### src/rtl/mdu_pkg.sv
// Shared definitions for the multiply/divide unit: divider FSM states, the
// divide-by-zero quotient constant and counter sizing helper.
package mdu_pkg;

  typedef enum logic [1:0] {
    IDLE,
    ITER,
    FIX,
    DONE
  } div_state_t;

  localparam int unsigned MDU_MAX_WIDTH = 64;

  // Divide-by-zero quotient is all ones; consumers slice to their width.
  localparam logic [MDU_MAX_WIDTH-1:0] DIV_DBZ_Q = '1;

  function automatic int unsigned div_cnt_w(input int unsigned width,
                                            input int unsigned step_bits);
    return $clog2(width / step_bits + 1);
  endfunction

endpackage

### src/rtl/mdu_div_step.sv
// One radix-2 restoring division step: shift the next dividend bit into the
// partial remainder and keep the subtraction only when it does not borrow.
module mdu_div_step #(
  parameter int unsigned WIDTH = 32
) (
  input  logic [WIDTH:0]   rem_in,
  input  logic [WIDTH-1:0] quo_in,
  input  logic [WIDTH-1:0] divisor,
  output logic [WIDTH:0]   rem_out,
  output logic [WIDTH-1:0] quo_out
);

  logic [WIDTH+1:0] window;
  logic [WIDTH+1:0] diff;
  logic             borrow;

  always_comb begin
    window  = {rem_in, quo_in[WIDTH-1]};
    diff    = window - {2'b00, divisor};
    borrow  = diff[WIDTH+1];
    rem_out = borrow ? window[WIDTH:0] : diff[WIDTH:0];
    quo_out = {quo_in[WIDTH-2:0], ~borrow};
  end

endmodule

### src/rtl/mdu_div_iter.sv
// Iterative restoring divider, STEP_BITS quotient bits per cycle, signed or unsigned.
// Optional DIV_EARLY_TERM_EN: finish in two cycles when |b| > |a| (b != 0).
module mdu_div_iter
  import mdu_pkg::*;
#(
  parameter int unsigned WIDTH     = 32,
  parameter int unsigned STEP_BITS = 1
) (
  input  logic             clk,
  input  logic             rst_n,
  input  logic             in_valid,
  output logic             in_ready,
  input  logic             in_signed,
  input  logic [WIDTH-1:0] in_a,
  input  logic [WIDTH-1:0] in_b,
  input  logic             flush,
  output logic             out_valid,
  input  logic             out_ack,
  output logic [WIDTH-1:0] out_q,
  output logic [WIDTH-1:0] out_r,
  output logic             out_dbz
);

  localparam int unsigned N      = WIDTH / STEP_BITS;
  localparam int unsigned CNT_W  = div_cnt_w(WIDTH, STEP_BITS);
  localparam logic [CNT_W-1:0] CNT_LAST = CNT_W'(N - 1);

  div_state_t state, state_nx;

  logic [CNT_W-1:0] cnt;
  logic [WIDTH:0]   rem;
  logic [WIDTH-1:0] quo;
  logic [WIDTH-1:0] dvs;
  logic [WIDTH-1:0] a_raw;
  logic             neg_q;
  logic             neg_r;
  logic             is_dbz;

  logic             a_neg, b_neg, b_zero, accept, early_ok;
  logic [WIDTH-1:0] a_abs, b_abs;
  logic [WIDTH-1:0] q_fix, r_fix;

  logic [WIDTH:0]   rem_c [STEP_BITS+1];
  logic [WIDTH-1:0] quo_c [STEP_BITS+1];

  assign in_ready  = (state == IDLE);
  assign out_valid = (state == DONE);

  always_comb begin
    a_neg  = in_signed & in_a[WIDTH-1];
    b_neg  = in_signed & in_b[WIDTH-1];
    a_abs  = a_neg ? (~in_a + 1'b1) : in_a;
    b_abs  = b_neg ? (~in_b + 1'b1) : in_b;
    b_zero = (in_b == '0);
    accept = in_valid & in_ready & ~flush;
`ifdef DIV_EARLY_TERM_EN
    early_ok = ~b_zero & (b_abs > a_abs);
`else
    early_ok = 1'b0;
`endif
  end

  assign rem_c[0] = rem;
  assign quo_c[0] = quo;

  for (genvar i = 0; i < STEP_BITS; i++) begin : g_step
    mdu_div_step #(.WIDTH(WIDTH)) u_step (
      .rem_in  (rem_c[i]),
      .quo_in  (quo_c[i]),
      .divisor (dvs),
      .rem_out (rem_c[i+1]),
      .quo_out (quo_c[i+1])
    );
  end

  always_ff @(posedge clk or negedge rst_n) begin
    if (!rst_n) state <= IDLE;
    else        state <= state_nx;
  end

  always_comb begin
    state_nx = state;
    if (flush) begin
      state_nx = IDLE;
    end else begin
      unique case (state)
        IDLE: if (in_valid) state_nx = early_ok ? FIX : ITER;
        ITER: if (cnt == CNT_LAST) state_nx = FIX;
        FIX:  state_nx = DONE;
        DONE: if (out_ack) state_nx = IDLE;
        default: state_nx = IDLE;
      endcase
    end
  end

  always_comb begin
    q_fix = neg_q ? (~quo + 1'b1) : quo;
    r_fix = neg_r ? (~rem[WIDTH-1:0] + 1'b1) : rem[WIDTH-1:0];
    if (is_dbz) begin
      q_fix = DIV_DBZ_Q[WIDTH-1:0];
      r_fix = a_raw;
    end
  end

  // Dividend magnitude sits in quo and shifts out MSB-first as quotient bits enter.
  always_ff @(posedge clk or negedge rst_n) begin
    if (!rst_n) begin
      cnt     <= '0;
      rem     <= '0;
      quo     <= '0;
      dvs     <= '0;
      a_raw   <= '0;
      neg_q   <= 1'b0;
      neg_r   <= 1'b0;
      is_dbz  <= 1'b0;
      out_q   <= '0;
      out_r   <= '0;
      out_dbz <= 1'b0;
    end else begin
      unique case (state)
        IDLE: begin
          if (accept) begin
            a_raw  <= in_a;
            dvs    <= b_abs;
            neg_q  <= a_neg ^ b_neg;
            neg_r  <= a_neg;
            is_dbz <= b_zero;
            cnt    <= '0;
            if (early_ok) begin
              rem <= {1'b0, a_abs};
              quo <= '0;
            end else begin
              rem <= '0;
              quo <= a_abs;
            end
          end
        end
        ITER: begin
          if (!flush) begin
            rem <= rem_c[STEP_BITS];
            quo <= quo_c[STEP_BITS];
            cnt <= cnt + 1'b1;
          end
        end
        FIX: begin
          if (!flush) begin
            out_q   <= q_fix;
            out_r   <= r_fix;
            out_dbz <= is_dbz;
          end
        end
        default: ;
      endcase
    end
  end

endmodule
### config.mk
export PLATFORM = ihp-sg13g2
export DESIGN_NAME = mdu_div_iter
export DESIGN_NICKNAME = d
export VERILOG_FILES = /design/src/rtl/mdu_pkg.sv /design/src/rtl/mdu_div_step.sv /design/src/rtl/mdu_div_iter.sv
export SDC_FILE = /design/constraint.sdc
export NUM_CORES = 1
export LEC_CHECK = 0
export CAP_MARGIN = 40
export CELL_PAD_IN_SITES_DETAIL_PLACEMENT = 2
export CELL_PAD_IN_SITES_GLOBAL_PLACEMENT = 2
export CORE_MARGIN = 20
export CORE_UTILIZATION = 38
export DETAILED_ROUTE_END_ITERATION = 6
export DONT_BUFFER_PORTS = 1
export GPL_ROUTABILITY_DRIVEN = 0
export PLACE_DENSITY = 0.84
export SETUP_SLACK_MARGIN = 0.5
export SLEW_MARGIN = 20
export SYNTH_ARGS = -nofsm -noshare
export SYNTH_HDL_FRONTEND = slang
export SYNTH_HIERARCHICAL = 1
export SYNTH_SLANG_ARGS = --single-unit
### constraint.sdc
create_clock -name clk -period 2.2 [get_ports clk]
set_input_delay 0.55 -clock clk [delete_from_list [all_inputs] [get_ports clk]]
set_output_delay 0.55 -clock clk [all_outputs]
set_load 0.01 [all_outputs]
Yosys cells after proc, flatten, opt, wreduce, memory -nomap -nowiden
Cells that the tools add are included.

operators by class
  bitwise operators = 11
  equality and inequality tests = 9
  reductions and logical operators = 7
  muxes and demuxes = 21
  add/subtract/negate cells = 6

operators by type and width
  cell                     number
  $mux W32                 8
  $add A32 B1 Y32 const B  4
  $not A32 Y32             4
  $mux W33                 3
  $pmux W33 S2             1
  $pmux W32 S2             1
  $sub A34 B32 Y34         1
  $logic_not A32 Y1        1
  $mux W6                  2
  $pmux W6 S2              1
  $mux W2                  4
  $pmux W2 S4              1
  $add A6 B1 Y6 const B    1
  $eq A6 B5 Y1 const B     1
  $ne A3 B2 Y1 const B     2
  $reduce_and A3 Y1        2
  $and A1 B1 Y1            4
  $eq A2 B2 Y1 const B     2
  $reduce_and A2 Y1        2
  $ne A3 B3 Y1 const B     1
  $eq A2 B1 Y1 const B     1
  $logic_not A2 Y1         1
  $ne A2 B1 Y1 const B     1
  $ne A2 B2 Y1 const B     1
  other kinds (3)          4

word-level totals
  input bits = 70
  logic and storage cells = 66
  output and inout port bits = 67
  register bits after elaboration = 205

Logic depth before layout (Yosys ltp)
Gate-level depths: netlist of the first run.

  depth in word-level cells = 5
  gate-level depth with buffers = 17
  depth with buffers taken out = 14

Hierarchy
Netlist of the first run, hierarchy kept.

by module, submodules not included
  module        cells an instance  area an instance (um^2)  instances  sequential area each (um^2)
  mdu_div_iter  1230               20061.1                  1          10042.7
  mdu_div_step  393                4133.0                   1          0.0

Worst setup path before layout of the first run
OpenSTA, ideal clock, no wires.

  path kind = reg2reg
  from = reg rem[13]
  to = reg rem[1]
  stages on the path, launching flop included = 17
  period minus slack after synthesis = 2.191 ns
  buffers on the path = 2
  library setup time = 0.119 ns
  arrival = 2.072 ns
  data required time = 2.081 ns
  slack = 0.009 ns
  cells stage by stage = dfrbpq_1 -> nor2b_2 -> a221oi_1 -> nand4_1 -> a221oi_1 -> nand2b_1 -> nand3_1 -> a221oi_1 -> o21ai_1 -> and2_2 -> a221oi_1 -> buf_8 -> buf_16 -> nor2_2 -> xor2_1 -> a22oi_1 -> inv_1

RTL lines
  element                   line                 source
  start: declaration        mdu_div_iter.sv:31   logic [WIDTH:0] rem;
  start signal: assignment  mdu_div_iter.sv:130  rem <= {1'b0, a_abs};
  start signal: assignment  mdu_div_iter.sv:140  rem <= rem_c[STEP_BITS];

==> summary.txt, run 1 <==
Yosys
  – Xor-xnor portion of the synthesized cell area: 0.103
  – Post-synthesis mux area share: 0.0285
  – Synth top area share: 0.415
  – Seq/Total Area, Yosys: 0.415
  – Top post-synthesis cells by count: dfrbpq_1, o21ai_1, nand2_1
  – Largest cells by area after synthesis: dfrbpq_1, o21ai_1, xnor2_1
  – Main flop type after synthesis: dfrbpq_1
  – Synth Cell Area: 0.0242 mm2
  – Largest family of logic cells by synthesized area: simple AND/OR/NAND/NOR gates
  – Distinct cells, synth: 38
  – Seq cells post-synth: 205
  – Top-count cell post-synth: dfrbpq_1
  – Simple-gate area share of the yosys netlist: 0.198
  – Mapped Cells: 1623
  – Synth area leader: dfrbpq_1
  – Yosys Warn Count: 4
  – Avg Cell Area, Syn: 14.9 um2
  – Synthesized Nets: 1693
  – Compound-Gate Fraction of Synth Area: 0.171

Worst setup path
  – Crit path kind: reg -> reg
  – Most used cell, CP: a221oi_1
  – Slowest stage delay, CP: 0.25 ns
  – Worst R2R Setup Slack: -0.68 ns
  – CP endpoint kind: flop
  – Worst Setup EP: rem[0]$_DFFE_PN0P_
  – R2R Path End: rem[0]$_DFFE_PN0P_
  – Crit start category: flop
  – Slowest CP cell: a221oi_1
  – R2r startpoint: rem[13]$_DFFE_PN0P_
  – Crit-path cells: nor2b_2, a221oi_1, nand4_1, buf_2, a221oi_1, nand2b_2, nand3_1, a221oi_1, o21ai_1, and2_2, a221oi_1, buf_4, buf_1, nand2b_1, xnor2_1, a22oi_1, inv_1
  – Critical Path Fanout Max: 7
  – Register-to-Register Path Depth: 17
  – Crit path DAT: 3.07 ns
  – CP startpoint: rem[13]$_DFFE_PN0P_
  – Critical Path RT: 2.39 ns

Global routing
  – Largest net degree at the start of global routing: 206
  – Vias in the first global route: 12.9k
  – First-pass GRT wire length: 99.9 mm
  – Initial antenna violation count: 0
  – Tot GR Track Use: 0.100
  – Overflow after GRT: 0

Placement
  – Placed cell area: 0.0247 mm2
  – Input/output buffers: 0
  – Post-detail-place hpwl: 46.8 mm

Power and ir drop
  – VDD IR max: 11.7 mV
  – Static Leakage: 2350 nW
  – Power per cell area: 584 mW/mm2
  – Total Power: 16.0 mW

Timing
  – Fin crit share: 1.31
  – Final Max Slew Viols: 0
  – Worst setup margin: -0.683 ns
  – Max-fanout violation count: 0
  – Minimum clock period: 2.88 ns
  – Worst-Margin Slew: 0.406 ns
  – Fmax: 347 MHz
  – Relative slew slack: 0.838
  – Final Skew: 0.0151 ns
  – RSZ-0062 raised after global routing: true
  – Final hold vios: 0
  – Final TNS setup: -19.85 ns
  – Final hold slack: 0.300 ns
  – Endpoints failing setup: 34

Clocking
  – Clock latency on the worst-skew pair: 0.31 ns
  – CTS Sinks: 205
  – H-tree depth: 2
  – Bufs on Longest Clock Path: 3
  – CTS Hold Bufs: 0
  – Clock slew at reported path FFs: 0.03 ns
  – CTS tree: done
  – CTS root buffer: buf_8
  – CTS buffer count: 31

Finish
  – Final antenna diode count: 0
  – Final core occ: 0.435
  – Fillers: 4120
  – Post-layout nets: 1912
  – Area occupied by multi-input gates: 0.0123 mm2
  – Final instance area: 0.0273 mm2
  – Share of layout cells above drive strength 1: 0.112
  – Area grow syn2layout: 13.0%
  – Register area: 0.0101 mm2

Floorplanning
  – Die Span Y: 292 um
  – Die width: 292 um
  – Die Area: 0.0855 mm2
  – I/O pin count: 137
  – Core area: 0.0629 mm2
  – N_taps: 0
  – Starting Density: 0.385
  – FP Rows: 66

Run status
  – Failing checks: negative setup slack
  – Outcome: finished, violations left

Drt
  – Post-DR vias/cell: 6.95
  – Routed Metal3 length: 27.3 mm
  – Post-DR wirelength/cell: 37.7 um
  – Metal4 routed wirelength: 3.31 mm
  – Vias: 12.8k
  – Metal2 WL: 38.8 mm
  – First-pass DRT Iterations: 4
  – Final ANT Viol Nets: 0
  – Final wirelength: 69.5 mm
  – DRC viols: 0
  – Starting DRT DRC Count: 831

Job
  – Max cap viols: 0

Worst hold path
  – Worst Hold Class: in -> reg
-- metrics by stage --
step / worst slack [ns] / std cells
5_1_grt: -0.806 / 1843
6_report: -0.683 / 1843
2_1_floorplan: 0.0874 / 1623
4_1_cts: -0.226 / 1805
3_3_place_gp: -0.0628 / 1710
3_5_place_dp: -0.275 / 1710
-- report_power, final --
part           internal (mW)  total [mW]  switching (mW)
sequential              5.75        6.23           0.478
clock                   2.04        3.21            1.17
combinational           2.99        6.53            3.53
-- cell type report --
type | count | area share
clock buffers | 34 | 0.0516
inverters | 126 | 0.0258
multi-input cells | 1153 | 0.449
repair buffers | 325 | 0.106
flip-flops and latches | 205 | 0.368
-- worst min-delay path by stage --
stage | startpoint | endpoint | slack [ns] | depth (start not counted)
4_1_cts | flush | state[0]$_DFFE_PN0P_ | 0.28 | 1
5_1_grt | flush | state[1]$_DFFE_PN0P_ | 0.27 | 1
3_3_place_gp | a_raw[6]$_DFFE_PN0P_ | a_raw[6]$_DFFE_PN0P_ | 0.28 | 2
2_1_floorplan | a_raw[15]$_DFFE_PN0P_ | a_raw[15]$_DFFE_PN0P_ | 0.26 | 2
6_report | flush | state[0]$_DFFE_PN0P_ | 0.30 | 1
3_5_place_dp | a_raw[6]$_DFFE_PN0P_ | a_raw[6]$_DFFE_PN0P_ | 0.29 | 2
-- per-layer routing --
metal / track usage / up-vias / share of wire
Metal3: 0.140 / 398 / 0.39
Metal1: - / 6084 / -
Metal2: 0.274 / 6329 / 0.56
Metal5: 0 / - / 0.00016
Metal4: 0.00217 / 2 / 0.048
-- sequential cells by signal, summed over array words and instances, names as in the netlist, 2 cells and up --
signal and cells:
rem 33, a_raw 32, quo 32, cnt 6, out_q 32, out_r 32, state 2, dvs 32
-- cell families after synthesis --
family,count (synthesis)
xor+xnor,172
compound gates,418
flops,205
simple gates,525
buf+inv,265
mux,38
-- critical path, delay by kind of cell, from the launching register on --
kind,cells,cell delay (ns)
AOI/OAI and AO/OA,6,1.16
and+or+nand+nor,6,0.74
buffers and inverters,4,0.55
DFF,1,0.20
xor gates and xnor gates,1,0.09
-- placed cells by master (no fill, tap or decap), drive strengths merged, types with 8 or more instances in the layout --
master,count
buf,359
dfrbpq,205
o21ai,204
nand2,141
inv,126
nor2,108
a21oi,93
xor2,86
xnor2,86
a22oi,72
nand3,46
nor3,44
mux2,38
nand2b,37
nor2b,34
a21o,30
or2,24
a221oi,19
nor4,16
and2,15
and3,14
nand3b,13
nand4,12
or3,9
or4,8
-- timing repair --
item | CTS | global route
resized for setup | 24 | 61
hold endpoints to repair | 0 | 0
pin swaps | 26 | 40
setup buffers | 61 | 38
setup endpoints to repair | 42 | 102
(Power assumes the default switching activity.)
==> inputs of run 2 (changes only) <==
--- a/config.mk
+++ b/config.mk
@@ -9,11 +9,12 @@
 export CELL_PAD_IN_SITES_DETAIL_PLACEMENT = 2
 export CELL_PAD_IN_SITES_GLOBAL_PLACEMENT = 2
 export CORE_MARGIN = 20
-export CORE_UTILIZATION = 38
+export CORE_UTILIZATION = 23
+export CTS_BUF_LIST = sg13g2_buf_2 sg13g2_buf_4 sg13g2_buf_8
 export DETAILED_ROUTE_END_ITERATION = 6
 export DONT_BUFFER_PORTS = 1
 export GPL_ROUTABILITY_DRIVEN = 0
-export PLACE_DENSITY = 0.84
+export PLACE_DENSITY = 0.57
 export SETUP_SLACK_MARGIN = 0.5
 export SLEW_MARGIN = 20
 export SYNTH_ARGS = -nofsm -noshare
==> run 2 against run 1 <==
The run still ends with negative setup slack unresolved. Core utilization fell by 18 points. Register-to-register slack improved by 0.16 ns. Die area rose by 55%. Combinational power fell by 11%. Maximum frequency rose by 5.8%. Non-clock buffer count fell by 13.
==> summary.txt, run 2 (synthesis gave the netlist of run 1 again) <==
Timing
  – Fmax: 367 MHz
  – Final hold vios: 0
  – Worst setup margin: -0.525 ns
  – Final TNS setup: -11.76 ns
  – Final hold slack: 0.289 ns
  – RSZ-0062 raised after global routing: true
  – Max-fanout violation count: 0
  – Endpoints failing setup: 34
  – Worst-Margin Slew: 0.621 ns
  – Minimum clock period: 2.73 ns
  – Final Max Slew Viols: 0
  – Fin crit share: 1.24
  – Final Skew: 0.0143 ns
  – Relative slew slack: 0.752

Global routing
  – Largest net degree at the start of global routing: 206
  – Overflow after GRT: 0
  – First-pass GRT wire length: 97.1 mm
  – Tot GR Track Use: 0.0633
  – Vias in the first global route: 13.0k
  – Initial antenna violation count: 1

Clocking
  – H-tree depth: 2
  – Bufs on Longest Clock Path: 3
  – Clock slew at reported path FFs: 0.04 ns
  – CTS Sinks: 205
  – CTS buffer count: 31
  – CTS root buffer: buf_8
  – CTS tree: done
  – Clock latency on the worst-skew pair: 0.29 ns

Worst setup path
  – Critical Path RT: 2.37 ns
  – CP endpoint kind: flop
  – Critical Path Fanout Max: 4
  – CP delay by family, top: buffers and inverters
  – Worst R2R Setup Slack: -0.53 ns
  – Slowest CP cell: dfrbpq_2
  – R2R Path End: rem[17]$_DFFE_PN0P_
  – Most used cell, CP: buf_8
  – Worst Setup EP: rem[17]$_DFFE_PN0P_
  – Register-to-Register Path Depth: 31
  – CP startpoint: rem[12]$_DFFE_PN0P_
  – CP bufs+invs: 23
  – Crit path kind: reg -> reg
  – Crit path DAT: 2.90 ns
  – R2r startpoint: rem[12]$_DFFE_PN0P_
  – Slowest stage delay, CP: 0.20 ns
  – Crit start category: flop
  – Worst path depth: 31

Floorplanning
  – Die Area: 0.133 mm2
  – Starting Density: 0.232
  – Core area: 0.104 mm2
  – Die width: 364 um
  – FP Rows: 85
  – I/O pin count: 137
  – Die Span Y: 364 um
  – N_taps: 0

Job
  – Max cap viols: 0

Drt
  – Metal4 routed wirelength: 370 um
  – DRC viols: 0
  – Metal2 WL: 33.0 mm
  – Starting DRT DRC Count: 439
  – First-pass DRT Iterations: 4
  – Routed Metal3 length: 32.0 mm
  – Final wirelength: 65.3 mm
  – Post-DR vias/cell: 6.33
  – Final ANT Viol Nets: 0
  – Post-DR wirelength/cell: 35.7 um
  – Vias: 11.6k

Finish
  – Final instance area: 0.0267 mm2
  – Final antenna diode count: 0
  – Leading cell type in the layout, fill and taps excluded: buf_1
  – Reg with most FFs: rem
  – Area grow syn2layout: 10.3%
  – Final Non-Filler Cells: 1832
  – Share of layout cells above drive strength 1: 0.100
  – Number of flip-flops in the largest register: 33
  – Fillers: 7490
  – Post-layout nets: 1899
  – Commonest non-fill, non-tap cells in the layout: buf_1, o21ai_1, dfrbpq_1

Worst hold path
  – Hold wc startpoint: a_raw[25]$_DFFE_PN0P_
  – Worst Hold Depth: 2
  – Worst Hold Class: reg -> reg

Placement
  – Placed cell area: 0.0249 mm2
  – Input/output buffers: 0
  – Placed cells: 1741
  – Post-detail-place hpwl: 51.3 mm

Run status
  – Failing checks: negative setup slack
  – Outcome: finished, violations left

Power and ir drop
  – Total Power: 14.1 mW
  – Power per cell area: 530 mW/mm2
  – Static Leakage: 4920 nW
  – VDD IR max: 9.67 mV
run 2: cell count changes in the layout (fill, tap and decap cells not counted), sizes merged:
cell | before | now
buf | 359 | 345
inv | 126 | 129
run 2: layout make-up:
cell class	count	area, um2	share of cell area
clock buffer	33	778	0.0292
clock inverter	3	16.3	0.000612
inverter	126	704	0.0264
multi-input combinational	1153	12300	0.460
sequential	205	10100	0.377
timing repair buffer	312	2850	0.107
run 2: worst min path at each step:
stage                             to  slack, ns
6_report       a_raw[25]$_DFFE_PN0P_       0.29
5_1_grt         state[0]$_DFFE_PN0P_       0.27
4_1_cts         state[0]$_DFFE_PN0P_       0.29
3_5_place_dp    a_raw[6]$_DFFE_PN0P_       0.28
3_3_place_gp   a_raw[17]$_DFFE_PN0P_       0.28
2_1_floorplan  a_raw[15]$_DFFE_PN0P_       0.26
run 2: per-stage QoR:
stage                util  setup WS [ns]
floorplan               -         0.0874
global placement    0.239         -0.277
detailed placement  0.239         -0.346
CTS                 0.251         -0.235
global route        0.256         -0.670
finish              0.256         -0.525
run 2: metal layers:
layer / GRT usage / up-vias / part of all wire
Metal3: 0.113 / 82 / 0.49
Metal4: 0 / 0 / 0.0057
Metal2: 0.142 / 5456 / 0.50
Metal1: - / 6056 / -
Metal5: 0 / - / 0
run 2: repair_timing:
item | 4_1_cts | 5_1_grt
resized for setup | 13 | 66
pin swaps | 21 | 42
hold buffers | 0 | 0
setup buffers | 37 | 18
hold endpoints to repair | 0 | 0
endpoints found under the setup margin | 49 | 97
run 2: power by group:
group / switching (mW) / internal (mW)
registers: 0.444 / 5.74
clock network: 1.04 / 1.11
logic: 2.87 / 2.93
total: 4.36 / 9.78
run 2: worst register-to-register path: cells and delay by family (launching register included):
kind                      cells  stage delay, ns
AOI/OAI and AO/OA             5            0.47
xor gates and xnor gates      1            0.09
buffers and inverters        23            1.65
DFF                           1            0.20
and+or+nand+nor               2            0.22
==> inputs of run 3 (changes only) <==
--- a/config.mk
+++ b/config.mk
@@ -8,6 +8,7 @@
 export CAP_MARGIN = 40
 export CELL_PAD_IN_SITES_DETAIL_PLACEMENT = 2
 export CELL_PAD_IN_SITES_GLOBAL_PLACEMENT = 2
+export CORE_ASPECT_RATIO = 0.8
 export CORE_MARGIN = 20
 export CORE_UTILIZATION = 23
 export CTS_BUF_LIST = sg13g2_buf_2 sg13g2_buf_4 sg13g2_buf_8
==> run 3 against run 2 <==
The run still ends with negative setup slack unresolved. Maximum frequency rose by 3.5%. Combinational power rose by 2%. Flip-flop and latch count did not move. Sequential share of layout area rose by 0.054 points. First-iteration DRC count rose by 3.6%. Clock skew rose by 0.0045 ns. Worst hold slack got worse by 0.0017 ns. Via count rose by 2.6%. Largest cell class unchanged.
==> summary.txt, run 3 (synthesis gave the netlist of run 1 again) <==
Run status
  – Outcome: finished, violations left
  – Failing checks: negative setup slack

Clocking
  – Bufs on Longest Clock Path: 3
  – CTS root buffer: buf_8
  – CTS buffer count: 31
  – Clock latency on the worst-skew pair: 0.31 ns
  – CTS Sinks: 205
  – CTS tree: done
  – H-tree depth: 2
  – Clock slew at reported path FFs: 0.04 ns

Floorplanning
  – N_taps: 0
  – I/O pin count: 137
  – Die Area: 0.133 mm2
  – Die width: 403 um
  – FP Rows: 76
  – Core area: 0.104 mm2
  – Starting Density: 0.232
  – Die Span Y: 330 um

Worst setup path
  – Worst path depth: 29
  – Slowest CP cell: dfrbpq_2
  – CP endpoint kind: flop
  – Crit start category: flop
  – Slowest stage delay, CP: 0.22 ns
  – Critical Path Fanout Max: 5
  – Worst Setup EP: rem[17]$_DFFE_PN0P_
  – Critical Path RT: 2.40 ns
  – R2r startpoint: rem[13]$_DFFE_PN0P_
  – CP startpoint: rem[13]$_DFFE_PN0P_
  – Crit path kind: reg -> reg
  – Crit path DAT: 2.83 ns
  – R2R Path End: rem[17]$_DFFE_PN0P_
  – CP delay by family, top: buffers and inverters
  – Worst R2R Setup Slack: -0.43 ns
  – CP bufs+invs: 21
  – Most used cell, CP: buf_1
  – Register-to-Register Path Depth: 29

Global routing
  – Largest net degree at the start of global routing: 206
  – First-pass GRT wire length: 99.6 mm
  – Vias in the first global route: 13.0k
  – Initial antenna violation count: 0
  – Overflow after GRT: 0
  – Tot GR Track Use: 0.0647

Finish
  – Reg with most FFs: rem
  – Final core occ: 0.256
  – Post-layout nets: 1909
  – Share of layout cells above drive strength 1: 0.0961
  – Number of flip-flops in the largest register: 33
  – Leading cell type in the layout, fill and taps excluded: buf_1
  – Final antenna diode count: 0
  – Commonest non-fill, non-tap cells in the layout: buf_1, o21ai_1, dfrbpq_1
  – Area grow syn2layout: 10.1%

Timing
  – Final Skew: 0.0188 ns
  – Final hold vios: 0
  – Worst setup margin: -0.432 ns
  – Endpoints failing setup: 34
  – Relative slew slack: 0.791
  – Fmax: 380 MHz
  – Final Max Slew Viols: 0
  – Fin crit share: 1.20
  – Final hold slack: 0.288 ns
  – Max-fanout violation count: 0
  – Minimum clock period: 2.63 ns
  – RSZ-0062 raised after global routing: true
  – Worst-Margin Slew: 0.523 ns

Power and ir drop
  – Switching power: 4.42 mW
  – VDD IR max: 8.65 mV
  – Register share of total power: 0.434
  – Power per cell area: 534 mW/mm2
  – Internal Power: 9.81 mW
  – Clock power share: 0.153
  – Static Leakage: 4920 nW
  – Gate power share: 0.414
  – Sw Share: 0.311

Placement
  – Worst slack, placed: -0.368 ns
  – Post-detail-place hpwl: 52.1 mm
  – Input/output buffers: 0

Drt
  – Final ANT Viol Nets: 0
  – Final wirelength: 66.9 mm
  – Vias: 11.9k
  – DRC viols: 0
  – First-pass DRT Iterations: 4
  – Starting DRT DRC Count: 455
  – Post-DR wirelength/cell: 36.3 um
  – Post-DR vias/cell: 6.45

Worst hold path
  – Hold wc startpoint: a_raw[4]$_DFFE_PN0P_
  – Worst Hold Class: reg -> reg

Job
  – Max cap viols: 0
[run 3: cell count changes in the layout (fill, tap and decap cells not counted), sizes merged]
| cell | previous run | this run |
|---|---|---|
| buf | 345 | 355 |
[run 3: power by group through the flow]
stage                     Clock (mW)  Combinational (mW)  Sequential (mW)
after global routing            2.38                6.47             6.25
final                           2.18                5.89             6.17
after detailed placement           0                4.97             6.23
after floorplan                    0                3.69             6.17
after CTS                       2.23                5.42             6.18
after global placement             0                4.85             6.22
[run 3: how the worst min path moves through the flow]
stage / end / slack (ns) / cells past startpoint
4_1_cts: state[1]$_DFFE_PN0P_ / 0.26 / 1
6_report: a_raw[4]$_DFFE_PN0P_ / 0.29 / 2
3_5_place_dp: a_raw[6]$_DFFE_PN0P_ / 0.28 / 2
5_1_grt: state[1]$_DFFE_PN0P_ / 0.24 / 1
3_3_place_gp: a_raw[6]$_DFFE_PN0P_ / 0.28 / 2
2_1_floorplan: a_raw[15]$_DFFE_PN0P_ / 0.26 / 2
[run 3: layer usage]
metal	part of all wire	wire length [um]	vias to the layer above	global-route usage
Metal1	-	-	6081	-
Metal2	0.56	37700	5692	0.164
Metal3	0.42	28100	115	0.101
Metal4	0.016	1070	2	0.000254
Metal5	0.00012	8	-	0
[run 3: area by class of cell]
| class | instances | area (um2) |
|---|---|---|
| timing repair buffer | 322 | 2840 |
| multi-input combinational | 1153 | 12200 |
| fill | 7481 | 77500 |
| inverter | 126 | 704 |
| clock inverter | 3 | 16.3 |
| clock buffer | 33 | 778 |
| sequential | 205 | 10100 |
[run 3: repair_timing]
| action | 4_1_cts | 5_1_grt |
|---|---|---|
| setup buffers | 37 | 15 |
| hold buffers | 0 | 0 |
| endpoints found under the setup margin | 52 | 77 |
| pin swaps | 17 | 38 |
| gates resized for setup | 16 | 42 |
[run 3: per-stage QoR]
stage / instances / area [um2] / setup TNS, ns / power, mW
global placement: 1754 / 25100 / -7.84 / 11.1
CTS: 1827 / 26300 / -9.29 / 13.8
floorplan: 1623 / 24300 / 0 / 9.85
global route: 1842 / 26600 / -18.61 / 15.1
finish: 1842 / 26600 / -10.40 / 14.2
detailed placement: 1754 / 25100 / -10.48 / 11.2
[run 3: worst register-to-register path: cells and delay by family, from the launching register on]
kind / cells / stage delay (ns)
AO/OA/AOI/OAI: 5 / 0.54
flip-flops: 1 / 0.22
buffers and inverters: 21 / 1.41
XOR/XNOR: 1 / 0.10
AND/OR/NAND/NOR: 2 / 0.27
